===== config.mk =====
export PLATFORM = ihp-sg13g2
export DESIGN_NAME = level_sample_sequencer
export DESIGN_NICKNAME = d
export VERILOG_FILES = /design/src/rtl/level_sample_sequencer.sv
export SDC_FILE = /design/constraint.sdc
export NUM_CORES = 1
export LEC_CHECK = 0
export ABC_AREA = 0
export BUFFER_PORTS_ARGS = -buffer_cell sg13g2_buf_2
export CAP_MARGIN = 20
export CORE_MARGIN = 20
export CORE_UTILIZATION = 26
export CTS_CLUSTER_DIAMETER = 100
export DETAILED_ROUTE_END_ITERATION = 6
export HOLD_SLACK_MARGIN = 0.05
export MAX_ROUTING_LAYER = Metal4
export PLACE_DENSITY = 0.48
export SLEW_MARGIN = 20
export SYNTH_ARGS = -nofsm -noshare
export SYNTH_HDL_FRONTEND = slang
export SYNTH_SLANG_ARGS = --single-unit
export TNS_END_PERCENT = 50

===== constraint.sdc =====
create_clock -name clk_100MHz -period 1.8 [get_ports clk_100MHz]
set_clock_uncertainty 0.15 [all_clocks]
set_input_delay 0.36 -clock clk_100MHz [delete_from_list [all_inputs] [get_ports clk_100MHz]]
set_output_delay 0.36 -clock clk_100MHz [all_outputs]
set_load 0.03 [all_outputs]

===== src/rtl/level_sample_sequencer.sv =====
// Level-sample sequencer: accepts a 10-bit level, range-checks it, converts it to
// BCD with a shift-add-3 engine and commits digits plus hysteresis alarms atomically.
module level_sample_sequencer #(
  parameter int HI_LIMIT  = 900,
  parameter int LO_LIMIT  = 100,
  parameter int HYST      = 5,
  parameter int MAX_LEVEL = 999
) (
  input  logic       clk_100MHz,
  input  logic       reset,
  input  logic       sample_valid,
  input  logic [9:0] sample_data,
  output logic       sample_ready,
  output logic [3:0] data_h,
  output logic [3:0] data_t,
  output logic [3:0] data_u,
  output logic       GOET,
  output logic       LOET,
  output logic       input_error,
  output logic       update_done
);

  localparam logic [1:0] IDLE    = 2'd0;
  localparam logic [1:0] CHECK   = 2'd1;
  localparam logic [1:0] CONVERT = 2'd2;
  localparam logic [1:0] COMMIT  = 2'd3;

  localparam logic [9:0] MAX_LVL = 10'(MAX_LEVEL);
  localparam logic [9:0] HI_SET  = 10'(HI_LIMIT);
  localparam logic [9:0] HI_CLR  = 10'(HI_LIMIT - HYST);
  localparam logic [9:0] LO_SET  = 10'(LO_LIMIT);
  localparam logic [9:0] LO_CLR  = 10'(LO_LIMIT + HYST);

  logic [1:0]  state_q, state_d;
  logic [9:0]  sample_q, sample_d;
  logic [9:0]  bin_q, bin_d;
  logic [11:0] bcd_q, bcd_d;
  logic [3:0]  iter_q, iter_d;
  logic [3:0]  data_h_q, data_h_d, data_t_q, data_t_d, data_u_q, data_u_d;
  logic        goet_q, goet_d, loet_q, loet_d;
  logic        err_q, err_d, done_q, done_d;

  logic [11:0] bcd_adj;
  logic [21:0] shifted;

  always_comb begin
    for (int i = 0; i < 3; i++) begin
      bcd_adj[i*4 +: 4] = (bcd_q[i*4 +: 4] >= 4'd5) ? bcd_q[i*4 +: 4] + 4'd3
                                                      : bcd_q[i*4 +: 4];
    end
    shifted = {bcd_adj[10:0], bin_q, 1'b0};
  end

  always_comb begin
    // NOTE: every variable gets a default here so no path leaves one unassigned,
    // which would otherwise infer a latch.
    state_d  = state_q;
    sample_d = sample_q;
    bin_d    = bin_q;
    bcd_d    = bcd_q;
    iter_d   = iter_q;
    data_h_d = data_h_q;
    data_t_d = data_t_q;
    data_u_d = data_u_q;
    goet_d   = goet_q;
    loet_d   = loet_q;
    err_d    = err_q;
    done_d   = 1'b0;

    case (state_q)
      IDLE: begin
        if (sample_valid) begin
          sample_d = sample_data;
          state_d  = CHECK;
        end
      end
      CHECK: begin
        if (sample_q > MAX_LVL) begin
          err_d   = 1'b1;
          goet_d  = 1'b0;
          loet_d  = 1'b0;
          done_d  = 1'b1;
          state_d = IDLE;
        end else begin
          bcd_d   = '0;
          bin_d   = sample_q;
          iter_d  = '0;
          state_d = CONVERT;
        end
      end
      CONVERT: begin
        bcd_d  = shifted[21:10];
        bin_d  = shifted[9:0];
        iter_d = iter_q + 4'd1;
        if (iter_q == 4'd9) state_d = COMMIT;
      end
      COMMIT: begin
        data_h_d = bcd_q[11:8];
        data_t_d = bcd_q[7:4];
        data_u_d = bcd_q[3:0];
        err_d    = 1'b0;
        // Between the set and clear points each alarm keeps its previous value.
        if (sample_q >= HI_SET)      goet_d = 1'b1;
        else if (sample_q < HI_CLR)  goet_d = 1'b0;
        if (sample_q <= LO_SET)      loet_d = 1'b1;
        else if (sample_q > LO_CLR)  loet_d = 1'b0;
        done_d  = 1'b1;
        state_d = IDLE;
      end
      default: state_d = IDLE;
    endcase
  end

  // NOTE: sequential state is updated with non-blocking assignments so every flop
  // samples the pre-edge values regardless of statement order.
  always_ff @(posedge clk_100MHz or posedge reset) begin
    if (reset) begin
      state_q  <= IDLE;
      sample_q <= '0;
      bin_q    <= '0;
      bcd_q    <= '0;
      iter_q   <= '0;
      data_h_q <= '0;
      data_t_q <= '0;
      data_u_q <= '0;
      goet_q   <= 1'b0;
      loet_q   <= 1'b0;
      err_q    <= 1'b0;
      done_q   <= 1'b0;
    end else begin
      state_q  <= state_d;
      sample_q <= sample_d;
      bin_q    <= bin_d;
      bcd_q    <= bcd_d;
      iter_q   <= iter_d;
      data_h_q <= data_h_d;
      data_t_q <= data_t_d;
      data_u_q <= data_u_d;
      goet_q   <= goet_d;
      loet_q   <= loet_d;
      err_q    <= err_d;
      done_q   <= done_d;
    end
  end

  assign sample_ready = (state_q == IDLE);
  assign data_h       = data_h_q;
  assign data_t       = data_t_q;
  assign data_u       = data_u_q;
  assign GOET         = goet_q;
  assign LOET         = loet_q;
  assign input_error  = err_q;
  assign update_done  = done_q;

endmodule


==> results of run 1 <==
[logic make-up (layout without fill, tap and decap cells)]
| logic type | after synthesis | after routing | share of synthesized area, % |
|---|---|---|---|
| AOI/OAI and AO/OA | 53 | 53 | 11.4 |
| xor gates and xnor gates | 2 | 2 | 0.625 |
| buffers and inverters | 21 | 76 | 4.34 |
| DFF | 54 | 54 | 57.0 |
| muxes | 39 | 39 | 15.2 |
| and+or+nand+nor | 60 | 60 | 11.4 |
[state kept, by name, summed over array words and instances (netlist names)]
register and flops:
state_q 2, input_error 1, sample_q 10, GOET 1, iter_q 4, bin_q 10, data_u 4, data_t 4
data_h 4, bcd_q 12, LOET 1, update_done 1
[cell type report]
type	count	area share (%)
Multi-Input combinational cell	154	35.2
Clock buffer	9	2.56
Inverter	11	1.42
Clock inverter	2	0.213
Timing Repair Buffer	54	8.82
Sequential cell	54	51.8
[Yosys cell counts]
| cell | count | share of area [%] |
|---|---|---|
| sg13g2_buf_16 | 1 | 0.98 |
| sg13g2_and4_1 | 1 | 0.31 |
| sg13g2_nand2b_2 | 1 | 0.31 |
| sg13g2_nand2_1 | 18 | 2.8 |
| sg13g2_or4_1 | 2 | 0.63 |
| sg13g2_and2_2 | 1 | 0.23 |
| sg13g2_inv_8 | 1 | 0.39 |
| sg13g2_inv_1 | 10 | 1.2 |
| sg13g2_buf_1 | 7 | 1.1 |
| sg13g2_mux2_1 | 39 | 15 |
| sg13g2_a21o_1 | 12 | 3.3 |
| sg13g2_nor2b_1 | 1 | 0.20 |
| sg13g2_and3_1 | 1 | 0.27 |
| sg13g2_nor2_1 | 11 | 1.7 |
| sg13g2_nand4_1 | 4 | 0.94 |
| sg13g2_buf_8 | 1 | 0.51 |
| sg13g2_nand3_1 | 8 | 1.6 |
| sg13g2_a221oi_1 | 1 | 0.31 |
| sg13g2_nor3_1 | 6 | 1.2 |
| sg13g2_xnor2_1 | 2 | 0.63 |
| sg13g2_a21oi_1 | 17 | 3.3 |
| sg13g2_or2_1 | 3 | 0.59 |
| sg13g2_nand2b_1 | 2 | 0.39 |
| sg13g2_dfrbpq_1 | 54 | 57 |
| sg13g2_nor4_1 | 1 | 0.23 |
| sg13g2_buf_2 | 1 | 0.20 |
| sg13g2_o21ai_1 | 23 | 4.5 |
[power by group through the flow]
| stage | registers [mW] | clock network (mW) | logic [mW] |
|---|---|---|---|
| floorplan | 2.68 | 0 | 1.06 |
| global placement | 2.67 | 0 | 1.40 |
| detailed placement | 2.67 | 0 | 1.41 |
| CTS | 2.65 | 0.465 | 1.41 |
| global route | 2.69 | 0.501 | 1.51 |
| finish | 2.64 | 0.449 | 1.38 |
[worst min-delay path by stage]
stage                             end  cells past startpoint
after floorplan              bcd_q[0]                      2
after global placement      data_u[3]                      2
after detailed placement     bcd_q[0]                      2
after CTS                   data_t[3]                      2
after global routing      sample_q[8]                      2
final                        bcd_q[0]                      2
[worst min-delay path, cell delays in order, from the launching register on]
cell and delay [ns]:
sg13g2_dfrbpq_1 0.18, sg13g2_nand2_1 0.04, sg13g2_o21ai_1 0.04
[layer usage]
| metal | vias up | part of all wire (%) | track usage [%] |
|---|---|---|---|
| Metal5 | - | 0 | - |
| Metal4 | 0 | 0.27 | 0 |
| Metal3 | 6 | 47 | 6.19 |
| Metal2 | 792 | 53 | 8.30 |
| Metal1 | 959 | - | - |
[metrics by stage]
step | cells | worst slack (ns) | power [mW] | hold slack (ns) | instance area (µm²)
floorplan | 229 | 0.136 | 3.74 | 0.112 | 4640
global placement | 273 | 0.473 | 4.07 | 0.123 | 4960
detailed placement | 273 | 0.414 | 4.08 | 0.121 | 4960
CTS | 284 | 0.396 | 4.52 | 0.141 | 5100
global route | 284 | 0.294 | 4.71 | 0.131 | 5100
finish | 284 | 0.391 | 4.47 | 0.136 | 5100
==> results.ini, run 1 <==
[run_status]
outcome = finished clean

[timing]
fmax_ghz = 0.710
number_of_max_fanout_violations_in_the_final_report = 0
rsz_0062_raised_after_global_routing = false
final_max_slew_viol_count = 0
worst-slew-pin-transition_ns = 0.349
layout_min_cycle_time_ns = 1.41
timing.max_slew.rel_slack_pct = 86.1
setup-tns-final_ns = 0
report.final.hold_viol_count = 0
fin_crit_sh_pct = 78.3
setup_viol = 0

[power]
cellLeakagePower_nw = 774
vdd.ir_drop.worst_uv = 3290
power_density_cells_nw_per_um2 = 875
power_switching_share_pct = 27.9
comb_power_share_pct = 30.9
p_clk_share_pct = 10.1
power_report.internal_total_mw = 3.22
power.net_switching_mw = 1.25
seq_power_share_pct = 59.0

[min_path]
hold_path_startpoint = bin_q[9]
hp-class = register to register

[setup_path]
timing.critical_path.cells = o21ai_1 -> o21ai_1 -> and2_2 -> inv_8 -> buf_1 -> mux2_1
critPathRequiredTime_ns = 1.77
critical_path_type = register to register
critical_path.endpoint_type = register
cp.arrival_ns = 1.38
critPathMaxFanout = 6
critPathSlowestCell = sg13g2_o21ai_1
critical_path.startpoint = sample_q[4]
worst_path_depth = 6
crit_family = compound AO/OA/AOI/OAI gates
worst-r2r-cell-count = 6
type_of_origin_of_the_critical_path = register
timing.critical_path.mode_cell = sg13g2_o21ai_1
crit_path_end = bin_q[2]
worst_path_largest_cell_delay_ns = 0.24
timing.critical_path.buf_inv = 2
r2r_start = sample_q[4]
ff2ff_setup_slack_ns = 0.39
r2r_end = bin_q[2]

[floorplan]
overall_die_height_um = 174
die_x_um = 174
fp.dieArea_um2 = 30100
std_cell_rows = 34
coreArea_um2 = 17100
initial_utilization_pct = 27.1
io-pin-count = 30
taps = 0

[job]
drv_cap = 0

[yosys]
synth_cell_type_count = 27
post_synth.cell_area_avg_um2 = 20.3
ys_seq_area_share_pct = 57.0
synth_fp_nets = 242
synthesis.instances = 229
syn_area_um2 = 4640
yosys_register_bits = 54
warning_count_from_the_yosys_run = 1

[cts]
post_cts_resize_count = 0
cts_buffer_depth = 2
cts_max_level = 3
cts_setup_buffers = 0
tritoncts_clock_tree = built
clk_latency_ns = 0.24
ctsRootBufferMaster = sg13g2_buf_4
clkSinkCount = 54
cts_inserted_buffers = 9
clk_pin_slew_ns = 0.05
cts_hold_buffers = 0

[drt]
dr_wl_metal3_um = 3690
detailed_router_iteration_count_before_antenna_repair = 4
metal2_layer_wirelength_in_the_final_routing_um = 4110
detailroute.wirelength.metal4_um = 21
wl_per_cell_um = 27.5
dr_total_vias = 1757
vias_per_cell = 6.19
final_antenna_net_count = 0
remaining_design_rule_violation_count = 0
drt_iter0_drc = 98
wl_um = 7820

[final_layout]
diodes = 0
post_route_core_utilization_pct = 29.8
layout_commonest_cell = sg13g2_dfrbpq_1
drive_above_1_share_pct = 15.5
area_growth_syn_to_layout_pct = 9.97
multi_input_area_um2 = 1790
most-common-layout-cells = sg13g2_dfrbpq_1 (54), sg13g2_mux2_1 (39), sg13g2_buf_2 (32)
nNetsFinal = 297
final.fill_count = 1149
ff_latch_area_um2 = 2650

[place]
dp_hpwl_um = 6040
count_of_input_and_output_buffers = 29
globalplace.congestion = 0.601

[global_route]
globalRouteOverflowTotal = 0
grt_usage_pct = 4.96
grt_pass1_vias = 1840
initial_antenna_violation_count = 0
first_pass_grt_wire_length_um = 12200
grt_start_max_net_pins = 9

Note: power is estimated with default switching activity, not from simulation.
==> run 2, diff against run 1 <==
- clock period: 1.8 -> 1.4 ns (I/O delays scaled with it)
==> results.ini, run 2 (synthesis gave the netlist of run 1 again) <==
[run_status]
outcome = finished clean

[setup_path]
timing.critical_path.buf_inv = 1  ; -1
worst_path_largest_cell_delay_ns = 0.19  ; -0.05 ns
crit_family = simple AND/OR/NAND/NOR gates
type_of_origin_of_the_critical_path = register
critical_path_type = register to register
critPathSlowestCell = sg13g2_dfrbpq_1
critical_path.endpoint_type = register
timing.critical_path.cells = nand4_1 -> o21ai_1 -> and2_2 -> buf_1 -> a21o_1
critPathMaxFanout = 8  ; +2
cp.arrival_ns = 1.22  ; -0.16 ns
critPathRequiredTime_ns = 1.37  ; -0.40 ns

[power]
cellLeakagePower_nw = 769  ; -0.62%
vdd.ir_drop.worst_uv = 5780  ; +75%
power_density_cells_nw_per_um2 = 1120  ; +28%

[min_path]
hp-class = input pin to register

[timing]
setup_viol = 0  ; unchanged
setup-tns-final_ns = 0  ; unchanged
timing.final.ws_setup_ns = 0.151  ; -0.240 ns
final_max_slew_viol_count = 0  ; unchanged
fin_crit_sh_pct = 89.2  ; +11 points
rsz_0062_raised_after_global_routing = false
report.final.hold_viol_count = 0  ; unchanged
number_of_max_fanout_violations_in_the_final_report = 0  ; unchanged
layout_min_cycle_time_ns = 1.25  ; -0.160 ns
worst-slew-pin-transition_ns = 0.221  ; -0.128 ns
timing.max_slew.rel_slack_pct = 91.2  ; +5.1 points
fmax_ghz = 0.800  ; +13%
hold_ws_ns = 0.0812  ; -0.0546 ns

[drt]
detailroute.wirelength.metal4_um = 30  ; +43%
wl_per_cell_um = 26.7  ; -3.1%
vias_per_cell = 6.06  ; -2.0%
drt_iter0_drc = 85  ; -13%
remaining_design_rule_violation_count = 0  ; unchanged
dr_wl_metal3_um = 3660  ; -0.81%
wl_um = 7840  ; +0.27%
dr_total_vias = 1782  ; +1.4%
metal2_layer_wirelength_in_the_final_routing_um = 4150  ; +1.0%
detailed_router_iteration_count_before_antenna_repair = 4  ; unchanged
final_antenna_net_count = 0  ; unchanged

[floorplan]
std_cell_rows = 34  ; unchanged
initial_utilization_pct = 27.1  ; unchanged
die_x_um = 174  ; unchanged
fp.dieArea_um2 = 30100  ; unchanged
io-pin-count = 30  ; unchanged
taps = 0  ; unchanged
coreArea_um2 = 17100  ; unchanged
overall_die_height_um = 174  ; unchanged

[global_route]
first_pass_grt_wire_length_um = 12500  ; +3.0%
grt_start_max_net_pins = 9  ; unchanged
grt_pass1_vias = 1920  ; +4.3%
globalRouteOverflowTotal = 0  ; unchanged
grt_usage_pct = 5.09  ; +0.14 points
initial_antenna_violation_count = 0  ; unchanged

[cts]
ctsRootBufferMaster = sg13g2_buf_4
cts_inserted_buffers = 9  ; unchanged
tritoncts_clock_tree = built
clk_pin_slew_ns = 0.05  ; about the same
clk_latency_ns = 0.23  ; about the same
cts_buffer_depth = 2  ; unchanged
cts_setup_buffers = 0  ; unchanged
cts_hold_buffers = 0  ; unchanged
post_cts_resize_count = 0  ; unchanged
clkSinkCount = 54  ; unchanged
cts_max_level = 3  ; unchanged

[place]
globalplace.congestion = 0.599  ; -0.20%
post-place-cells = 283  ; +3.7%
preCtsSetupSlack_ns = 0.126  ; -0.287 ns
count_of_input_and_output_buffers = 29  ; unchanged
dp_hpwl_um = 6060  ; +0.31%

[final_layout]
final.fill_count = 1145  ; -0.35%
largest_register_ffs = 12  ; unchanged
diodes = 0  ; unchanged
final_cell_count_no_fill = 294  ; +3.5%
registers.top_by_ff_count = bcd_q
layout_commonest_cell = sg13g2_dfrbpq_1
multi_input_area_um2 = 1790  ; unchanged
drive_above_1_share_pct = 16.3  ; +0.83 points
ff_latch_area_um2 = 2650  ; unchanged
most-common-layout-cells = sg13g2_dfrbpq_1 (54), sg13g2_mux2_1 (39), sg13g2_buf_2 (34)
nNetsFinal = 307  ; +3.4%
area_growth_syn_to_layout_pct = 11.8
top_regs = bcd_q: 12 flops, bin_q: 10 flops, sample_q: 10 flops

[job]
drv_cap = 0  ; unchanged

==> run 2: worst paths after layout <==
| check | cells past startpoint | end | slack (ns) | from |
|---|---|---|---|---|
| max | 5 | bcd_q[9] | 0.15 | sample_q[8] |
| min | 2 | sample_q[0] | 0.08 | sample_data[0] |
| max reg2reg | 5 | bcd_q[9] | 0.15 | sample_q[8] |
| min reg2reg | 2 | data_t[3] | 0.14 | data_t[3] |
| max in group asynchronous | 4 | bin_q[6] | 0.61 | reset |
| min in group asynchronous | 2 | bcd_q[8] | 0.15 | reset |
==> run 2: per-layer routing <==
layer   track usage [%]  share of wire, %  vias to the layer above
Metal5                -                 0                        -
Metal4                0              0.38                        0
Metal3             6.25                47                        9
Metal2             8.67                53                      786
Metal1                -                 -                      987
==> run 2: cell type report <==
type	instances	share of cell area [%]
clock inverter	2	0.210
clock buffer	9	2.52
sequential	54	51.0
inverter	11	1.43
multi-input combinational	154	34.6
timing repair buffer	64	10.3
==> run 2: metrics by stage <==
| step | utilization [%] | power, mW | area, µm² |
|---|---|---|---|
| global placement | 29.4 | 5.29 | 5050 |
| floorplan | - | 4.80 | 4640 |
| finish | 30.3 | 5.79 | 5190 |
| detailed placement | 29.4 | 5.31 | 5050 |
| CTS | 30.3 | 5.87 | 5190 |
| global route | 30.3 | 6.12 | 5190 |
==> run 2: power breakdown <==
part	internal, mW	switching, mW
combinational	0.941	0.969
sequential	3.01	0.314
clock	0.241	0.322
total	4.19	1.60
==> run 3, diff against run 2 <==
--- a/config.mk
+++ b/config.mk
@@ -9,4 +9,5 @@
 export BUFFER_PORTS_ARGS = -buffer_cell sg13g2_buf_2
 export CAP_MARGIN = 20
+export CORE_ASPECT_RATIO = 0.75
 export CORE_MARGIN = 20
 export CORE_UTILIZATION = 26
--- a/constraint.sdc
+++ b/constraint.sdc
@@ -3,3 +3,3 @@
 set_input_delay 0.28 -clock clk_100MHz [delete_from_list [all_inputs] [get_ports clk_100MHz]]
 set_output_delay 0.28 -clock clk_100MHz [all_outputs]
-set_load 0.03 [all_outputs]
+set_load 0.1 [all_outputs]
==> results.ini, run 3 (synthesis gave the netlist of run 1 again) <==
[run_status]
outcome = finished clean

[final_layout]
diodes = 0  ; unchanged
largest_register_ffs = 12  ; unchanged
area_growth_syn_to_layout_pct = 13.3
top_regs = bcd_q: 12 flops, bin_q: 10 flops, sample_q: 10 flops
final.fill_count = 1110  ; -3.1%
registers.top_by_ff_count = bcd_q
layout_commonest_cell = sg13g2_dfrbpq_1
post_route_core_utilization_pct = 31.1  ; +0.87 points
final_cell_count_no_fill = 292  ; -0.68%
drive_above_1_share_pct = 16.4  ; +0.11 points
nNetsFinal = 305  ; -0.65%
most-common-layout-cells = sg13g2_dfrbpq_1 (54), sg13g2_mux2_1 (39), sg13g2_buf_2 (33)

[floorplan]
die_x_um = 194  ; +12%
io-pin-count = 30  ; unchanged
overall_die_height_um = 156  ; -10%
fp.dieArea_um2 = 30200  ; +0.37%
taps = 0  ; unchanged
initial_utilization_pct = 27.5  ; +0.42 points
std_cell_rows = 29  ; -15%
coreArea_um2 = 16900  ; -1.5%

[timing]
hold_ws_ns = 0.136  ; +0.0545 ns
rsz_0062_raised_after_global_routing = false
report.final.hold_viol_count = 0  ; unchanged
number_of_max_fanout_violations_in_the_final_report = 0  ; unchanged
layout_min_cycle_time_ns = 1.29  ; +0.0410 ns
worst-slew-pin-transition_ns = 0.291  ; +0.0697 ns
timing.max_slew.rel_slack_pct = 88.4  ; -2.8 points
fmax_ghz = 0.775  ; -3.2%
setup-tns-final_ns = 0  ; unchanged
setup_viol = 0  ; unchanged
fin_crit_sh_pct = 92.2  ; +2.9 points
final_max_slew_viol_count = 0  ; unchanged

[setup_path]
critical_path_type = register to register
cp.arrival_ns = 1.20  ; -0.02 ns
type_of_origin_of_the_critical_path = register
critical_path.endpoint_type = register
worst-r2r-cell-count = 6  ; +1
timing.critical_path.cells = nand4_1 -> o21ai_1 -> and2_2 -> inv_8 -> buf_1 -> mux2_1
r2r_start = sample_q[8]
critPathMaxFanout = 8  ; unchanged
critPathSlowestCell = sg13g2_dfrbpq_1
critPathRequiredTime_ns = 1.31  ; -0.06 ns
timing.critical_path.buf_inv = 2  ; +1
ff2ff_setup_slack_ns = 0.11  ; -0.04 ns
worst_path_largest_cell_delay_ns = 0.22  ; +0.03 ns
r2r_end = bin_q[4]
crit_family = simple AND/OR/NAND/NOR gates
worst_path_depth = 6  ; +1

[cts]
clk_pin_slew_ns = 0.03  ; -0.02 ns
post_cts_resize_count = 0  ; unchanged
cts_inserted_buffers = 9  ; unchanged
tritoncts_clock_tree = built
clk_latency_ns = 0.18  ; -0.05 ns
cts_setup_buffers = 0  ; unchanged
cts_max_level = 3  ; unchanged
ctsRootBufferMaster = sg13g2_buf_8
cts_hold_buffers = 0  ; unchanged
clkSinkCount = 54  ; unchanged
cts_buffer_depth = 2  ; unchanged

[drt]
drt_iter0_drc = 95  ; +12%
vias_per_cell = 6.50  ; +7.2%
detailed_router_iteration_count_before_antenna_repair = 4  ; unchanged
dr_total_vias = 1898  ; +6.5%
wl_um = 8220  ; +4.8%
wl_per_cell_um = 28.1  ; +5.5%
final_antenna_net_count = 0  ; unchanged
remaining_design_rule_violation_count = 0  ; unchanged

[global_route]
globalRouteOverflowTotal = 0  ; unchanged
grt_start_max_net_pins = 9  ; unchanged
first_pass_grt_wire_length_um = 13200  ; +5.0%
grt_usage_pct = 5.36  ; +0.27 points
initial_antenna_violation_count = 0  ; unchanged
grt_pass1_vias = 2032  ; +5.8%

[place]
dp_hpwl_um = 6290  ; +3.7%
post-place-cells = 281  ; -0.71%
globalplace.congestion = 0.588  ; -1.8%
count_of_input_and_output_buffers = 29  ; unchanged

[power]
power_density_cells_nw_per_um2 = 1250  ; +12%
power.total_mw = 6.55  ; +13%
cellLeakagePower_nw = 753  ; -2.1%
vdd.ir_drop.worst_uv = 9660  ; +67%

[min_path]
whs_path_depth = 2  ; unchanged
hold_path_startpoint = input_error
hold-path-endpoint = input_error
hp-class = register to register

[job]
drv_cap = 0  ; unchanged

## run 3: worst max-delay path by stage
stage                           start          end  slack, ns
after floorplan            state_q[0]  sample_q[7]      0.006
after global placement    sample_q[8]     bcd_q[5]       0.16
after detailed placement  sample_q[8]    iter_q[1]       0.09
after CTS                 sample_q[8]    iter_q[1]       0.08
after global routing      sample_q[8]     bin_q[5]       0.02
final                     sample_q[8]     bin_q[4]       0.11
## run 3: cell type report
cell class	count	area (µm²)	share of cell area, %
clock buffers	9	212	4.04
clock inverters	2	10.9	0.207
inverters	11	74.4	1.41
multi-input cells	154	1800	34.2
flip-flops and latches	54	2650	50.3
repair buffers	62	517	9.83
## run 3: per-stage QoR
| step | worst slack (ns) | instance area [µm²] |
|---|---|---|
| global route | 0.0192 | 5260 |
| global placement | 0.157 | 5030 |
| CTS | 0.0835 | 5260 |
| finish | 0.110 | 5260 |
| detailed placement | 0.0939 | 5030 |
| floorplan | 0.00580 | 4650 |
## run 3: per-layer routing
metal   wire [µm]  vias to the layer above  GRT usage, %  share of wire (%)
Metal5          0                        -             -                  0
Metal4        131                        0             0                1.6
Metal3       4130                       26          7.03                 50
Metal2       3960                      894          8.61                 48
Metal1          -                      978             -                  -
## run 3: worst register-to-register path, stage by stage, from the launching register on
cell             delay (ns)
sg13g2_dfrbpq_1        0.22
sg13g2_nand4_1         0.17
sg13g2_o21ai_1         0.15
sg13g2_and2_2          0.17
sg13g2_inv_8           0.04
sg13g2_buf_1           0.12
sg13g2_mux2_1          0.15
## run 3: power breakdown
part / internal [mW] / switching, mW
Combinational: 0.941 / 1.39
Sequential: 3.02 / 0.351
Clock: 0.478 / 0.373
Total: 4.43 / 2.12
